<file path="config.mk">
export PLATFORM = ihp-sg13g2
export DESIGN_NAME = loop_counter_flat
export DESIGN_NICKNAME = d
export VERILOG_FILES = /design/src/rtl/loop_counter_pkg.sv /design/src/rtl/loop_counter_if.sv /design/src/rtl/m_DNCNT.sv /design/src/rtl/loop_counter.sv /design/src/flat_wrapper.sv
export SDC_FILE = /design/constraint.sdc
export NUM_CORES = 1
export LEC_CHECK = 0
export BUFFER_PORTS_ARGS = -buffer_cell sg13g2_buf_2
export CAP_MARGIN = 20
export CORE_UTILIZATION = 30
export DETAILED_ROUTE_END_ITERATION = 12
export GPL_TIMING_DRIVEN = 0
export SETUP_SLACK_MARGIN = 0.2
export SYNTH_ARGS = -nofsm -noshare
export SYNTH_HDL_FRONTEND = slang
export SYNTH_HIERARCHICAL = 1
export SYNTH_SLANG_ARGS = --single-unit
</file>
<file path="constraint.sdc">
create_clock -name MasterClock -period 2.55 [get_ports MasterClock]
set_clock_uncertainty 0.1 [all_clocks]
set_input_delay 0.255 -clock MasterClock [delete_from_list [all_inputs] [get_ports MasterClock]]
set_output_delay 0.255 -clock MasterClock [all_outputs]
set_load 0.005 [all_outputs]
</file>
<file path="src/rtl/loop_counter_pkg.sv">
// Shared types and constants for the two-level loop counter sequencer.
package loop_counter_pkg;

  localparam int DEFAULT_WIDTH = 8;

  typedef enum logic [1:0] {
    IDLE   = 2'd0,
    RUN    = 2'd1,
    FINISH = 2'd2
  } state_t;

endpackage

</file>
<file path="src/rtl/loop_counter_if.sv">
// Control/status bundle between the loop counter and its upstream controller.
interface loop_counter_if #(
  parameter int WIDTH = loop_counter_pkg::DEFAULT_WIDTH
);
  import loop_counter_pkg::*;

  // Strobes are level-sampled on every rising edge; there is no back-pressure,
  // each high cycle is one request and the FSM decides whether it is honoured.
  logic [WIDTH-1:0] DIN;
  logic             LDINNER;
  logic             LDOUTER;
  logic             START;
  logic             STEP;
  logic [WIDTH-1:0] ICNT;
  logic [WIDTH-1:0] OCNT;
  logic             ITC;
  logic             BUSY;
  logic             DONE;
  state_t           state;

  modport master (
    output DIN, LDINNER, LDOUTER, START, STEP,
    input  ICNT, OCNT, ITC, BUSY, DONE, state
  );

  modport slave (
    input  DIN, LDINNER, LDOUTER, START, STEP,
    output ICNT, OCNT, ITC, BUSY, DONE, state
  );

endinterface

</file>
<file path="src/rtl/m_DNCNT.sv">
// WIDTH-bit down counter with its own reload register; terminal count at 1,
// a count of 0 stands for 2^WIDTH and wraps to all-ones on decrement.
module m_DNCNT #(
  parameter int WIDTH = 8
) (
  input  logic             clk,
  input  logic             rst,
  input  logic [WIDTH-1:0] din,
  input  logic             load,
  input  logic             load_cnt,
  input  logic             enable,
  input  logic             reload,
  output logic             tc,
  output logic [WIDTH-1:0] count
);

  logic [WIDTH-1:0] rel;
  logic [WIDTH-1:0] reload_val;

  // A load landing on the reload edge must win over the stale register.
  assign reload_val = load ? din : rel;
  assign tc         = (count == WIDTH'(1));

  always_ff @(posedge clk) begin
    if (rst) begin
      rel   <= '0;
      count <= '0;
    end else begin
      if (load) begin
        rel <= din;
      end
      if (load && load_cnt) begin
        count <= din;
      end else if (reload) begin
        count <= reload_val;
      end else if (enable) begin
        count <= count - WIDTH'(1);
      end
    end
  end

endmodule

</file>
<file path="src/rtl/loop_counter.sv">
// Two-level loop sequencer: inner count steps on STEP, outer count steps on
// inner terminal count, DONE pulses for one cycle after the final step.
module loop_counter
  import loop_counter_pkg::*;
#(
  parameter int WIDTH = DEFAULT_WIDTH
) (
  input  logic           MasterClock,
  input  logic           RESET,
  loop_counter_if.slave  bus
);

  state_t           state;
  logic             busy_q;
  logic             done_q;
  logic             idle;
  logic             itc;
  logic             last_step;
  logic             inner_tc;
  logic             outer_tc;
  logic [WIDTH-1:0] icnt;
  logic [WIDTH-1:0] ocnt;

  assign idle      = (state == IDLE);
  assign itc       = busy_q & bus.STEP & inner_tc & ~RESET;
  assign last_step = itc & outer_tc;

  m_DNCNT #(.WIDTH(WIDTH)) u_inner (
    .clk      (MasterClock),
    .rst      (RESET),
    .din      (bus.DIN),
    .load     (bus.LDINNER),
    .load_cnt (idle),
    .enable   (busy_q & bus.STEP),
    .reload   (itc),
    .tc       (inner_tc),
    .count    (icnt)
  );

  // The outer counter advances once per inner wrap and rearms on the last one.
  m_DNCNT #(.WIDTH(WIDTH)) u_outer (
    .clk      (MasterClock),
    .rst      (RESET),
    .din      (bus.DIN),
    .load     (bus.LDOUTER),
    .load_cnt (idle),
    .enable   (itc),
    .reload   (last_step),
    .tc       (outer_tc),
    .count    (ocnt)
  );

  always_ff @(posedge MasterClock) begin
    if (RESET) begin
      state  <= IDLE;
      busy_q <= 1'b0;
      done_q <= 1'b0;
    end else begin
      case (state)
        IDLE: begin
          done_q <= 1'b0;
          if (bus.START) begin
            state  <= RUN;
            busy_q <= 1'b1;
          end
        end
        RUN: begin
          if (last_step) begin
            state  <= FINISH;
            busy_q <= 1'b0;
            done_q <= 1'b1;
          end
        end
        FINISH: begin
          state  <= IDLE;
          busy_q <= 1'b0;
          done_q <= 1'b0;
        end
        default: begin
          state  <= IDLE;
          busy_q <= 1'b0;
          done_q <= 1'b0;
        end
      endcase
    end
  end

  assign bus.ICNT  = icnt;
  assign bus.OCNT  = ocnt;
  assign bus.ITC   = itc;
  assign bus.BUSY  = busy_q;
  assign bus.DONE  = done_q;
  assign bus.state = state;

endmodule

</file>
<file path="src/flat_wrapper.sv">
// flat-port wrapper written by rule: the top's interface ports become plain ports
module loop_counter_flat import loop_counter_pkg::*;
#(
  parameter int WIDTH = DEFAULT_WIDTH
)
  (MasterClock, RESET, bus_DIN, bus_LDINNER, bus_LDOUTER, bus_START, bus_STEP, bus_ICNT, bus_OCNT, bus_ITC, bus_BUSY, bus_DONE, bus_state);
  loop_counter_if #(.WIDTH(WIDTH)) bus_i ();
  input  logic MasterClock;
  input  logic RESET;
  input wire logic [$bits(bus_i.DIN)-1:0] bus_DIN;
  input wire logic [$bits(bus_i.LDINNER)-1:0] bus_LDINNER;
  input wire logic [$bits(bus_i.LDOUTER)-1:0] bus_LDOUTER;
  input wire logic [$bits(bus_i.START)-1:0] bus_START;
  input wire logic [$bits(bus_i.STEP)-1:0] bus_STEP;
  output wire logic [$bits(bus_i.ICNT)-1:0] bus_ICNT;
  output wire logic [$bits(bus_i.OCNT)-1:0] bus_OCNT;
  output wire logic [$bits(bus_i.ITC)-1:0] bus_ITC;
  output wire logic [$bits(bus_i.BUSY)-1:0] bus_BUSY;
  output wire logic [$bits(bus_i.DONE)-1:0] bus_DONE;
  output wire logic [$bits(bus_i.state)-1:0] bus_state;
  assign bus_i.DIN = bus_DIN;
  assign bus_i.LDINNER = bus_LDINNER;
  assign bus_i.LDOUTER = bus_LDOUTER;
  assign bus_i.START = bus_START;
  assign bus_i.STEP = bus_STEP;
  assign bus_ICNT = bus_i.ICNT;
  assign bus_OCNT = bus_i.OCNT;
  assign bus_ITC = bus_i.ITC;
  assign bus_BUSY = bus_i.BUSY;
  assign bus_DONE = bus_i.DONE;
  assign bus_state = bus_i.state;
  loop_counter #(.WIDTH(WIDTH)) u_core (.MasterClock(MasterClock), .RESET(RESET), .bus(bus_i));
endmodule
</file>
==> flow_summary.html, run 1 <==
<table>
<tr><th>Metric</th><th>Value</th></tr>
<tr><th colspan="2">Run status</th></tr>
<tr><td>Outcome</td><td>completed</td></tr>
<tr><th colspan="2">Logic synthesis</th></tr>
<tr><td>Sequential-to-total area share from yosys stat</td><td>roughly two fifths</td></tr>
<tr><td>Fraction of the mapped netlist area in simple logic gates</td><td>~30%</td></tr>
<tr><td>Combinational family with the most area after synthesis</td><td>simple AND/OR/NAND/NOR gates</td></tr>
<tr><td>Synthesized cell area</td><td>about 4200 um^2</td></tr>
<tr><td>Parity-gate share of the synthesized area counting xor and xnor cells</td><td>less than 1%</td></tr>
<tr><td>Number of warnings issued by yosys</td><td>6</td></tr>
<tr><td>Yosys reg bits</td><td>35</td></tr>
<tr><td>Post-Syn Instances</td><td>a little under 300</td></tr>
<tr><td>Number of distinct library cells after synthesis</td><td>35</td></tr>
<tr><td>Post-synthesis mux area share</td><td>less than 1%</td></tr>
<tr><td>Share of the synthesized area in compound gates (AO/OA/AOI/OAI)</td><td>about a fifth</td></tr>
<tr><td>Post-Synthesis Mean Instance Area</td><td>roughly 15 um^2</td></tr>
<tr><th colspan="2">Critical path</th></tr>
<tr><td>Crit path arrival time</td><td>between 2 and 2.5 ns</td></tr>
<tr><td>Master of the slowest instance on the critical path</td><td>dfrbpq_1</td></tr>
<tr><td>Type of element launching the critical path</td><td>flip-flop</td></tr>
<tr><td>Cell seen most often among critical-path stages</td><td>nor4_1</td></tr>
<tr><td>CP max FO</td><td>8</td></tr>
<tr><td>Worst endpoint required time</td><td>2.55 ns</td></tr>
<tr><td>CP Cell Sequence</td><td>or3_1, nor4_1, nor2b_2, and2_1, buf_4, buf_1, nor2b_1, nor3_1, nor4_1, nor4_1</td></tr>
<tr><td>Type of element capturing the critical path</td><td>flip-flop</td></tr>
<tr><td>Type of the worst setup path</td><td>reg -&gt; reg</td></tr>
<tr><td>Largest incremental delay on the critical path</td><td>between 0.2 and 0.25 ns</td></tr>
<tr><th colspan="2">Clocking</th></tr>
<tr><td>Total of cells resized after clock tree synthesis</td><td>0</td></tr>
<tr><td>CTS sink cnt</td><td>35</td></tr>
<tr><td>CTS tree</td><td>done</td></tr>
<tr><td>Buffer depth of the longest clock path</td><td>2</td></tr>
<tr><td>CTS H-Tree Depth</td><td>3</td></tr>
<tr><td>Number of clock buffers inserted by TritonCTS</td><td>9</td></tr>
<tr><td>Hold buffer count at CTS</td><td>0</td></tr>
<tr><td>Reg clk slew, reported paths</td><td>0.04 ns</td></tr>
<tr><td>Post-CTS setup-driven buffer insertion count</td><td>0</td></tr>
<tr><td>Clock latency reported for the late side of the worst-skew pair</td><td>0.23 ns</td></tr>
<tr><td>Root Buffer</td><td>buf_4</td></tr>
<tr><th colspan="2">Floorplanning</th></tr>
<tr><td>Number of standard-cell rows in the floorplan</td><td>31</td></tr>
<tr><td>Height of the die</td><td>154 um</td></tr>
<tr><td>Initial core utilization</td><td>a little under a third</td></tr>
<tr><td>Floorplan die area</td><td>about 24,000 um^2</td></tr>
<tr><td>Chip Width</td><td>approximately 150 um</td></tr>
<tr><td>I/O Pins</td><td>35</td></tr>
<tr><td>Well Taps</td><td>0</td></tr>
<tr><td>Core Box Area</td><td>around 14,000 um^2</td></tr>
<tr><th colspan="2">Routing</th></tr>
<tr><td>DRC violation total after the first TritonRoute iteration</td><td>184</td></tr>
<tr><td>Post-detailed-route count of antenna-violating nets</td><td>0</td></tr>
<tr><td>Wire per inst</td><td>about 23 um</td></tr>
<tr><td>Via-to-Cell Ratio</td><td>around 6</td></tr>
<tr><td>Via count of the routed design</td><td>around 2,400</td></tr>
<tr><td>Wirelength, routed</td><td>between 8000 and 9000 um</td></tr>
<tr><td>Count of unresolved DRC violations after routing</td><td>0</td></tr>
<tr><td>1st-pass router iterations</td><td>4</td></tr>
<tr><th colspan="2">GRT</th></tr>
<tr><td>Global-route wire length before repair</td><td>14,500 um</td></tr>
<tr><td>Overall fraction of global-route tracks in use</td><td>under 10%</td></tr>
<tr><td>Maximum number of pins on one net before global-route repair</td><td>9</td></tr>
<tr><td>Vias in the first global route</td><td>roughly 2,400</td></tr>
<tr><td>Number of antenna violations at the first check in global routing</td><td>0</td></tr>
<tr><td>Overall overflow remaining after global route</td><td>0</td></tr>
<tr><th colspan="2">Timing</th></tr>
<tr><td>Achievable frequency</td><td>486 MHz</td></tr>
<tr><td>Worst slew pin tran</td><td>0.258 ns</td></tr>
<tr><td>Max-slew violations</td><td>0</td></tr>
<tr><td>Min Tclk post-route</td><td>just over 2 ns</td></tr>
<tr><td>Smallest hold slack</td><td>roughly 0.11 ns</td></tr>
<tr><td>Sum of negative setup slack</td><td>0 ns</td></tr>
<tr><td>Final Setup Violations</td><td>0</td></tr>
<tr><td>Hold Violations, Final</td><td>0</td></tr>
<tr><td>Post-route fraction of the period consumed by the critical path</td><td>approximately four fifths</td></tr>
<tr><td>Max-fanout violation count</td><td>0</td></tr>
<tr><td>RSZ-0062 raised after global routing</td><td>false</td></tr>
<tr><td>Slew margin rel.</td><td>approximately 90%</td></tr>
<tr><th colspan="2">Placed design</th></tr>
<tr><td>Final weighted congestion in routability-driven placement</td><td>approximately 0.46</td></tr>
<tr><td>Dpl cell area</td><td>4860 um^2</td></tr>
<tr><td>Detail Placement HPWL</td><td>~7000 um</td></tr>
<tr><td>Port bufs</td><td>32</td></tr>
<tr><th colspan="2">Power</th></tr>
<tr><td>Power per cell area</td><td>about 260 nW/um^2</td></tr>
<tr><td>Maximum VDD drop</td><td>~0.0029 V</td></tr>
<tr><td>Post-route total power</td><td>approximately 1.3 mW</td></tr>
<tr><td>Lkg Pwr</td><td>560 nW</td></tr>
<tr><th colspan="2">Min path</th></tr>
<tr><td>Class of the tightest hold or removal check</td><td>in -&gt; reg</td></tr>
<tr><th colspan="2">Run</th></tr>
<tr><td>Max-cap violation count</td><td>0</td></tr>
<tr><th colspan="2">Layout</th></tr>
<tr><td>Antenna diodes</td><td>0</td></tr>
<tr><td>Nets</td><td>~400</td></tr>
<tr><td>Post-route standard cell area excluding fillers</td><td>~5000 um^2</td></tr>
<tr><td>Layout Utilization</td><td>roughly 36%</td></tr>
<tr><td>Commonest non-fill, non-tap cell in the layout</td><td>buf_2</td></tr>
<tr><td>Most frequent cells in the layout</td><td>buf_2 (38), dfrbpq_1 (35), tiehi (35), o21ai_1 (30), a21oi_1 (29)</td></tr>
<tr><td>Proportion of layout cells with a drive suffix above 1</td><td>between 10% and 20%</td></tr>
<tr><td>Synthesis-to-finish area growth</td><td>18.9%</td></tr>
</table>
-- per-stage QoR --
| step | instances | setup WS [ns] |
|---|---|---|
| after floorplan | 323 | 0.941 |
| after global placement | 355 | 0.681 |
| after detailed placement | 371 | 0.548 |
| after CTS | 385 | 0.538 |
| after global routing | 385 | 0.379 |
| final | 385 | 0.494 |
-- cell families (layout without fill, tap and decap cells) --
kind of cell,Yosys count,after routing
DFF,35,35
AOI/OAI and AO/OA,79,79
and+or+nand+nor,136,136
muxes,2,2
xor gates and xnor gates,2,2
other,3,35
buffers and inverters,34,96
-- final timing paths --
| path | start | to | slack, ns | cells past startpoint |
|---|---|---|---|---|
| setup / recovery | u_core/u_inner/count[4] | u_core/u_outer/count[2] | 0.49 | 10 |
| hold / removal | bus_START | u_core/bus.BUSY | 0.11 | 3 |
| setup reg to reg | u_core/u_inner/count[4] | u_core/u_outer/count[2] | 0.49 | 10 |
| hold reg to reg | u_core/bus.state[1] | u_core/bus.state[1] | 0.20 | 1 |
-- critical path, delay by kind of cell (launching register included) --
kind,cells,cell delay (ns)
buf+inv,2,0.33
flops,1,0.23
simple gates,8,1.29
-- flip-flops by register name, indices dropped and copies added, names as in the netlist --
name and cells:
u_core/bus.BUSY 1, u_core/bus.DONE 1, u_core/bus.state 1, u_core/u_inner/count 8
u_core/u_inner/rel 8, u_core/u_outer/count 8, u_core/u_outer/rel 8
-- layout make-up --
type	instances	area, um^2
plain buffers	19	276
clock buffers	9	131
clock inverters	5	27.2
fillers	953	8820
inverters	15	81.6
multi-input cells	219	2130
flip-flops and latches	35	1710
tie cells	35	254
repair buffers	48	406
-- metal layers --
layer | wire length [um] | up-vias | global-route usage (%)
Metal1 | - | 1197 | -
Metal2 | 4410 | 1061 | 14.1
Metal3 | 3980 | 116 | 8.21
Metal4 | 586 | 3 | 0.0778
Metal5 | 14 | - | 0
-- where the power goes --
part	switching (mW)	internal (mW)	total [mW]
Clock	0.138	0.135	0.273
Combinational	0.113	0.102	0.215
Sequential	0.0308	0.788	0.819
Total	0.281	1.02	1.31
-- synthesized netlist by cell type --
cell type	n	share of area, %
or2_2	2	0.52
or2_1	2	0.43
buf_2	6	1.3
nor3_1	14	3.0
and2_1	6	1.3
mux2_1	2	0.86
nand4_1	2	0.52
nor2_2	2	0.52
nor4_1	12	3.1
buf_4	4	1.4
o21ai_1	30	6.4
and2_2	1	0.26
buf_1	3	0.52
nand2b_1	14	3.0
nor2b_2	1	0.30
dfrbpq_1	35	41
nor4_2	2	1.0
or3_1	6	1.8
inv_1	15	1.9
or4_1	2	0.69
xor2_1	2	0.69
a21o_2	2	0.69
and3_2	1	0.30
nor2_1	18	3.1
a21oi_1	29	6.2
buf_8	6	3.4
tiehi	3	0.52
a22oi_1	8	2.1
a21oi_2	2	0.69
nand3_1	8	1.7
a221oi_1	6	2.1
and3_1	2	0.60
a21o_1	2	0.60
nor2b_1	21	4.5
nand2_1	20	3.4
Note: power is estimated with default switching activity, not from simulation.
==> run 2: changes to the inputs <==
clock period = 1.9 ns   (was 2.55 ns; I/O delays follow)
==> flow_summary.html, run 2 (synthesis results as in run 1) <==
<table>
<tr><th>Metric</th><th>Value</th></tr>
<tr><th colspan="2">Clocking</th></tr>
<tr><td>Reg clk slew, reported paths</td><td>0.04 ns</td></tr>
<tr><td>CTS H-Tree Depth</td><td>3</td></tr>
<tr><td>CTS tree</td><td>done</td></tr>
<tr><td>Buffer depth of the longest clock path</td><td>2</td></tr>
<tr><td>Root Buffer</td><td>buf_4</td></tr>
<tr><td>Clock latency reported for the late side of the worst-skew pair</td><td>around 0.23 ns</td></tr>
<tr><td>Number of clock buffers inserted by TritonCTS</td><td>9</td></tr>
<tr><td>Hold buffer count at CTS</td><td>0</td></tr>
<tr><td>CTS sink cnt</td><td>35</td></tr>
<tr><th colspan="2">Critical path</th></tr>
<tr><td>Worst r2r src</td><td>u_core/u_inner/count[6]</td></tr>
<tr><td>Worst endpoint required time</td><td>between 1.5 and 2 ns</td></tr>
<tr><td>CP Cell Sequence</td><td>or3_1, nor4_2, nor2b_2, and2_2, buf_4, buf_8, nor2b_2, nor3_2, nor4_2, nor4_1</td></tr>
<tr><td>Master of the slowest instance on the critical path</td><td>dfrbpq_2</td></tr>
<tr><td>Destination of the worst register-to-register timing path</td><td>u_core/u_outer/count[2]</td></tr>
<tr><td>Largest incremental delay on the critical path</td><td>roughly 0.19 ns</td></tr>
<tr><td>Type of element launching the critical path</td><td>flip-flop</td></tr>
<tr><td>Register-to-register path setup slack</td><td>about 0.21 ns</td></tr>
<tr><td>CP max FO</td><td>8</td></tr>
<tr><td>Length in cells of the worst reg-to-reg path</td><td>10</td></tr>
<tr><td>Type of the worst setup path</td><td>reg -&gt; reg</td></tr>
<tr><td>Crit path arrival time</td><td>around 1.7 ns</td></tr>
<tr><td>Type of element capturing the critical path</td><td>flip-flop</td></tr>
<tr><th colspan="2">Layout</th></tr>
<tr><td>Nets</td><td>~420</td></tr>
<tr><td>Non-filler instance count after layout</td><td>408</td></tr>
<tr><td>Proportion of layout cells with a drive suffix above 1</td><td>24.0%</td></tr>
<tr><td>Layout Utilization</td><td>roughly two fifths</td></tr>
<tr><td>Synthesis-to-finish area growth</td><td>28.4%</td></tr>
<tr><td>Commonest non-fill, non-tap cell in the layout</td><td>buf_1</td></tr>
<tr><td>Antenna diodes</td><td>0</td></tr>
<tr><td>Most frequent cells in the layout</td><td>buf_1 (38), buf_2 (36), tiehi (35), o21ai_1 (30), dfrbpq_1 (27)</td></tr>
<tr><td>Post-route standard cell area excluding fillers</td><td>about 5400 um^2</td></tr>
<tr><th colspan="2">Timing</th></tr>
<tr><td>Post-layout worst setup margin</td><td>0.213 ns</td></tr>
<tr><td>Achievable frequency</td><td>a little under 600 MHz</td></tr>
<tr><td>Max-slew violations</td><td>0</td></tr>
<tr><td>Final Setup Violations</td><td>0</td></tr>
<tr><td>Sum of negative setup slack</td><td>0 ns</td></tr>
<tr><td>Slew margin rel.</td><td>89.6%</td></tr>
<tr><td>RSZ-0062 raised after global routing</td><td>true</td></tr>
<tr><td>Min Tclk post-route</td><td>1.69 ns</td></tr>
<tr><td>Hold Violations, Final</td><td>0</td></tr>
<tr><td>Max-fanout violation count</td><td>0</td></tr>
<tr><td>Smallest hold slack</td><td>0.0412 ns</td></tr>
<tr><td>Post-route fraction of the period consumed by the critical path</td><td>between 80% and 90%</td></tr>
<tr><td>Worst slew pin tran</td><td>0.260 ns</td></tr>
<tr><th colspan="2">Placed design</th></tr>
<tr><td>Detail Placement HPWL</td><td>6970 um</td></tr>
<tr><td>Post-Place Worst Slack</td><td>-0.102 ns</td></tr>
<tr><td>Final weighted congestion in routability-driven placement</td><td>0.460</td></tr>
<tr><td>Port bufs</td><td>32</td></tr>
<tr><td>Dpl cell area</td><td>just under 5000 um^2</td></tr>
<tr><td>Cell total after placement</td><td>approximately 370</td></tr>
<tr><th colspan="2">Power</th></tr>
<tr><td>Clock Power Share</td><td>roughly a fifth</td></tr>
<tr><td>Power per cell area</td><td>331 nW/um^2</td></tr>
<tr><td>Sw Pwr</td><td>a little under 0.4 mW</td></tr>
<tr><td>Comb power frac</td><td>between 10% and 20%</td></tr>
<tr><td>Post-route total power</td><td>1.79 mW</td></tr>
<tr><td>Maximum VDD drop</td><td>~0.003 V</td></tr>
<tr><td>Net Sw Frac</td><td>roughly 22%</td></tr>
<tr><td>Portion of total power attributed to sequential cells</td><td>between 60% and 70%</td></tr>
<tr><td>Pint</td><td>between 1 and 1.5 mW</td></tr>
<tr><td>Lkg Pwr</td><td>approximately 540 nW</td></tr>
<tr><th colspan="2">GRT</th></tr>
<tr><td>Overall fraction of global-route tracks in use</td><td>between 5 and 6%</td></tr>
<tr><td>Global-route wire length before repair</td><td>approximately 15,000 um</td></tr>
<tr><td>Number of antenna violations at the first check in global routing</td><td>0</td></tr>
<tr><td>Maximum number of pins on one net before global-route repair</td><td>9</td></tr>
<tr><td>Vias in the first global route</td><td>2,375</td></tr>
<tr><td>Overall overflow remaining after global route</td><td>0</td></tr>
<tr><th colspan="2">Routing</th></tr>
<tr><td>1st-pass router iterations</td><td>4</td></tr>
<tr><td>Wire per inst</td><td>23.1 um</td></tr>
<tr><td>Post-detailed-route count of antenna-violating nets</td><td>0</td></tr>
<tr><td>Wirelength, routed</td><td>about 9400 um</td></tr>
<tr><td>Via count of the routed design</td><td>2,474</td></tr>
<tr><td>DRC violation total after the first TritonRoute iteration</td><td>about 200</td></tr>
<tr><td>Via-to-Cell Ratio</td><td>between 6 and 7</td></tr>
<tr><td>Count of unresolved DRC violations after routing</td><td>0</td></tr>
<tr><th colspan="2">Floorplanning</th></tr>
<tr><td>Floorplan die area</td><td>between 20,000 and 25,000 um^2</td></tr>
<tr><td>Initial core utilization</td><td>between 30% and 40%</td></tr>
<tr><td>Number of standard-cell rows in the floorplan</td><td>31</td></tr>
<tr><td>I/O Pins</td><td>35</td></tr>
<tr><td>Core Box Area</td><td>13,800 um^2</td></tr>
<tr><td>Height of the die</td><td>~150 um</td></tr>
<tr><td>Well Taps</td><td>0</td></tr>
<tr><td>Chip Width</td><td>about 150 um</td></tr>
<tr><th colspan="2">Min path</th></tr>
<tr><td>HP Start</td><td>bus_START</td></tr>
<tr><td>Endpoint of the worst hold-timing path</td><td>u_core/bus.BUSY</td></tr>
<tr><td>Class of the tightest hold or removal check</td><td>in -&gt; reg</td></tr>
<tr><td>Cell count of the worst hold path</td><td>3</td></tr>
<tr><th colspan="2">Run status</th></tr>
<tr><td>Outcome</td><td>completed</td></tr>
<tr><th colspan="2">Run</th></tr>
<tr><td>Max-cap violation count</td><td>0</td></tr>
</table>
[run 2: cell types whose count changed in the layout (fill, tap and decap cells not counted), moves of 2 or more]
cell,change
dfrbpq_1,-8
nor4_2,+5
buf_2,-2
dfrbpq_2,+8
a21oi_2,+3
nor2b_1,-4
nor3_1,-2
nor2b_2,+4
buf_1,+19
nor3_2,+2
nor4_1,-5
buf_8,+5
a21oi_1,-3
[run 2: how the worst max path moves through the flow]
| stage | startpoint | end | slack, ns | cells past startpoint |
|---|---|---|---|---|
| finish | u_core/u_inner/count[6] | u_core/u_outer/count[2] | 0.21 | 10 |
| global route | u_core/u_inner/count[6] | u_core/u_outer/count[2] | 0.14 | 8 |
| CTS | u_core/u_inner/count[5] | u_core/u_outer/count[4] | 0.20 | 9 |
| detailed placement | u_core/u_inner/count[4] | u_core/u_outer/count[2] | -0.10 | 10 |
| global placement | u_core/u_inner/count[4] | u_core/u_inner/count[4] | 0.03 | 9 |
| floorplan | u_core/u_inner/count[4] | u_core/u_inner/count[4] | 0.29 | 9 |
[run 2: critical path: cells and delay by family (launching register included)]
kind | cells | cell delay [ns]
buffers and inverters | 2 | 0.20
flip-flops | 1 | 0.19
AND/OR/NAND/NOR | 8 | 1.08
[run 2: metal layers]
layer / global-route usage (%) / up-vias / wire (um)
Metal1: - / 1243 / -
Metal2: 14.4 / 1136 / 4750
Metal3: 8.23 / 95 / 4070
Metal4: 0.136 / 0 / 610
Metal5: 0 / - / 0
[run 2: layout make-up]
type / count / area (um^2)
tie cells: 35 / 254
inverters: 15 / 83.5
plain buffers: 19 / 305
clock inverters: 5 / 27.2
repair buffers: 71 / 660
clock buffers: 9 / 131
flip-flops and latches: 35 / 1730
multi-input cells: 219 / 2230
fillers: 927 / 8420
[run 2: repair_timing]
action,CTS,global route
hold endpoints to repair,0,0
pin swaps,5,24
gates resized for setup,16,24
endpoints found under the setup margin,16,13
setup buffers,8,15
cloned,0,0
[run 2: power by group through the flow]
stage	clock, mW	combinational, mW	sequential (mW)
4_1_cts	0.383	0.302	1.09
3_5_place_dp	0	0.285	1.11
2_1_floorplan	0	0.195	1.10
6_report	0.368	0.331	1.10
3_3_place_gp	0	0.272	1.11
5_1_grt	0.419	0.367	1.10
==> run 3: changes to the inputs <==
HOLD_SLACK_MARGIN = 0.03   (was not set)
clock period = 1.5 ns   (was 1.9 ns; I/O delays follow)
==> flow_summary.html, run 3 (synthesis results as in run 1) <==
<table>
<tr><th>Metric</th><th>Value</th></tr>
<tr><th colspan="2">Run status</th></tr>
<tr><td>Outcome</td><td>complete, but fails checks</td></tr>
<tr><td>Violated checks</td><td>negative setup slack</td></tr>
<tr><th colspan="2">GRT</th></tr>
<tr><td>Number of antenna violations at the first check in global routing</td><td>0</td></tr>
<tr><td>Global-route wire length before repair</td><td>between 15,000 and 20,000 um</td></tr>
<tr><td>Maximum number of pins on one net before global-route repair</td><td>9</td></tr>
<tr><td>Overall fraction of global-route tracks in use</td><td>under 10%</td></tr>
<tr><td>Vias in the first global route</td><td>about 2,400</td></tr>
<tr><td>Overall overflow remaining after global route</td><td>0</td></tr>
<tr><th colspan="2">Layout</th></tr>
<tr><td>Layout Utilization</td><td>between 40% and 50%</td></tr>
<tr><td>Nets</td><td>441</td></tr>
<tr><td>Non-filler instance count after layout</td><td>430</td></tr>
<tr><td>Commonest non-fill, non-tap cell in the layout</td><td>buf_2</td></tr>
<tr><td>Synthesis-to-finish area growth</td><td>37.2%</td></tr>
<tr><td>Proportion of layout cells with a drive suffix above 1</td><td>about 27%</td></tr>
<tr><td>Most frequent cells in the layout</td><td>buf_2 (44), buf_1 (43), tiehi (35), o21ai_1 (30), dfrbpq_1 (26)</td></tr>
<tr><td>Number of fillers in the final layout</td><td>just under 900</td></tr>
<tr><td>Area taken by flip-flops and latches</td><td>~1700 um^2</td></tr>
<tr><td>Antenna diodes</td><td>0</td></tr>
<tr><td>Multi-input gate area in the final layout</td><td>roughly 2200 um^2</td></tr>
<tr><th colspan="2">Timing</th></tr>
<tr><td>Final Setup Violations</td><td>17</td></tr>
<tr><td>Worst slew pin tran</td><td>~0.28 ns</td></tr>
<tr><td>Max-slew violations</td><td>0</td></tr>
<tr><td>Max-fanout violation count</td><td>0</td></tr>
<tr><td>Achievable frequency</td><td>578 MHz</td></tr>
<tr><td>Hold Violations, Final</td><td>0</td></tr>
<tr><td>Slew margin rel.</td><td>approximately nine tenths</td></tr>
<tr><td>Post-layout worst setup margin</td><td>-0.229 ns</td></tr>
<tr><td>Min Tclk post-route</td><td>roughly 1.7 ns</td></tr>
<tr><td>RSZ-0062 raised after global routing</td><td>true</td></tr>
<tr><td>Post-route fraction of the period consumed by the critical path</td><td>115%</td></tr>
<tr><th colspan="2">Floorplanning</th></tr>
<tr><td>Floorplan die area</td><td>~24,000 um^2</td></tr>
<tr><td>Core Box Area</td><td>around 14,000 um^2</td></tr>
<tr><td>I/O Pins</td><td>35</td></tr>
<tr><td>Height of the die</td><td>between 150 and 200 um</td></tr>
<tr><td>Well Taps</td><td>0</td></tr>
<tr><td>Number of standard-cell rows in the floorplan</td><td>31</td></tr>
<tr><td>Chip Width</td><td>around 150 um</td></tr>
<tr><td>Initial core utilization</td><td>between 30% and 40%</td></tr>
<tr><th colspan="2">Critical path</th></tr>
<tr><td>Type of element capturing the critical path</td><td>flip-flop</td></tr>
<tr><td>Largest incremental delay on the critical path</td><td>0.21 ns</td></tr>
<tr><td>Worst endpoint required time</td><td>approximately 1.5 ns</td></tr>
<tr><td>CP Cell Sequence</td><td>or3_1, nor4_2, nor2b_2, and3_2, buf_2, a21o_2, buf_8, nor2_2, a21o_1, a221oi_1</td></tr>
<tr><td>Crit path arrival time</td><td>~1.7 ns</td></tr>
<tr><td>CP max FO</td><td>5</td></tr>
<tr><td>Master of the slowest instance on the critical path</td><td>and3_2</td></tr>
<tr><td>Kind of cell with the highest combined delay on the critical path</td><td>simple AND/OR/NAND/NOR gates</td></tr>
<tr><td>WP buf/inv</td><td>2</td></tr>
<tr><td>Type of element launching the critical path</td><td>flip-flop</td></tr>
<tr><td>Type of the worst setup path</td><td>reg -&gt; reg</td></tr>
<tr><th colspan="2">Placed design</th></tr>
<tr><td>Detail Placement HPWL</td><td>7060 um</td></tr>
<tr><td>Final weighted congestion in routability-driven placement</td><td>approximately 0.46</td></tr>
<tr><td>Post-Place Worst Slack</td><td>-0.458 ns</td></tr>
<tr><td>Cell total after placement</td><td>around 370</td></tr>
<tr><td>Port bufs</td><td>32</td></tr>
<tr><th colspan="2">Routing</th></tr>
<tr><td>Wire per inst</td><td>~24 um</td></tr>
<tr><td>1st-pass router iterations</td><td>4</td></tr>
<tr><td>Via count of the routed design</td><td>2,575</td></tr>
<tr><td>Wirelength, routed</td><td>~10,000 um</td></tr>
<tr><td>Via-to-Cell Ratio</td><td>between 5 and 6</td></tr>
<tr><td>Count of unresolved DRC violations after routing</td><td>0</td></tr>
<tr><td>DRC violation total after the first TritonRoute iteration</td><td>about 220</td></tr>
<tr><td>Post-detailed-route count of antenna-violating nets</td><td>0</td></tr>
<tr><th colspan="2">Clocking</th></tr>
<tr><td>Root Buffer</td><td>buf_4</td></tr>
<tr><td>Reg clk slew, reported paths</td><td>0.04 ns</td></tr>
<tr><td>CTS sink cnt</td><td>35</td></tr>
<tr><td>CTS tree</td><td>done</td></tr>
<tr><td>CTS H-Tree Depth</td><td>3</td></tr>
<tr><td>Number of clock buffers inserted by TritonCTS</td><td>9</td></tr>
<tr><td>Clock latency reported for the late side of the worst-skew pair</td><td>between 0.2 and 0.25 ns</td></tr>
<tr><td>Buffer depth of the longest clock path</td><td>2</td></tr>
<tr><th colspan="2">Power</th></tr>
<tr><td>Post-route total power</td><td>approximately 2.3 mW</td></tr>
<tr><td>Lkg Pwr</td><td>~530 nW</td></tr>
<tr><td>Power per cell area</td><td>398 nW/um^2</td></tr>
<tr><td>Maximum VDD drop</td><td>around 0.0062 V</td></tr>
<tr><th colspan="2">Min path</th></tr>
<tr><td>Class of the tightest hold or removal check</td><td>in -&gt; reg</td></tr>
<tr><th colspan="2">Run</th></tr>
<tr><td>Max-cap violation count</td><td>0</td></tr>
</table>
[run 3: changes by cell type in the layout (fill, tap and decap cells not counted), moves of 3 or more]
cell     previous run  this run
a21oi_1            26        23
buf_8              11        17
buf_2              36        44
a21oi_2             5         8
buf_1              38        43
[run 3: layout make-up]
class	instances	area share, %
plain buffers	19	5.41
tie cells	35	4.38
multi-input cells	219	38.8
flip-flops and latches	35	29.9
inverters	15	1.41
clock inverters	5	0.469
clock buffers	9	2.25
repair buffers	93	17.4
[run 3: stage by stage]
step,instance area [um^2],TNS (ns),hold slack (ns)
CTS,5500,-2.01,0.0303
global route,5800,-3.57,0.0363
detailed placement,4910,-4.48,0.190
floorplan,4510,-0.0453,0.106
finish,5800,-2.53,0.0418
global placement,4800,-2.04,0.183
[run 3: repair_timing]
| action | CTS | global route |
|---|---|---|
| pin swaps | 33 | 28 |
| hold endpoints to repair | 1 | 2 |
| setup buffers | 24 | 19 |
| setup endpoints to repair | 18 | 20 |
| hold buffers | 1 | 1 |
| resized for setup | 31 | 22 |
[run 3: worst register-to-register path, stage by stage (launching register included)]
cell and delay, ns:
dfrbpq_2 0.19, or3_1 0.17, nor4_2 0.16, nor2b_2 0.16, and3_2 0.21, buf_2 0.11
a21o_2 0.08, buf_8 0.08, nor2_2 0.05, a21o_1 0.11, a221oi_1 0.16
[run 3: path summary, 6_finish.rpt]
| check | from | slack [ns] | cells after the start | endpoint |
|---|---|---|---|---|
| max | u_core/u_inner/count[5] | -0.23 | 10 | u_core/u_outer/count[4] |
| min | bus_LDINNER | 0.04 | 4 | u_core/u_inner/rel[4] |
| max reg2reg | u_core/u_inner/count[5] | -0.23 | 10 | u_core/u_outer/count[4] |
| min reg2reg | u_core/bus.state[1] | 0.20 | 1 | u_core/bus.state[1] |
[run 3: per-layer routing]
metal	share of wire [%]	global-route usage (%)	wire length, um
Metal3	41	8.44	4280
Metal2	54	15.7	5610
Metal5	0	0	0
Metal4	5.2	0	545
[run 3: power by group]
part	internal [mW]	total, mW	switching, mW
Sequential	1.35	1.39	0.0444
Combinational	0.219	0.451	0.232
Clock	0.230	0.463	0.233
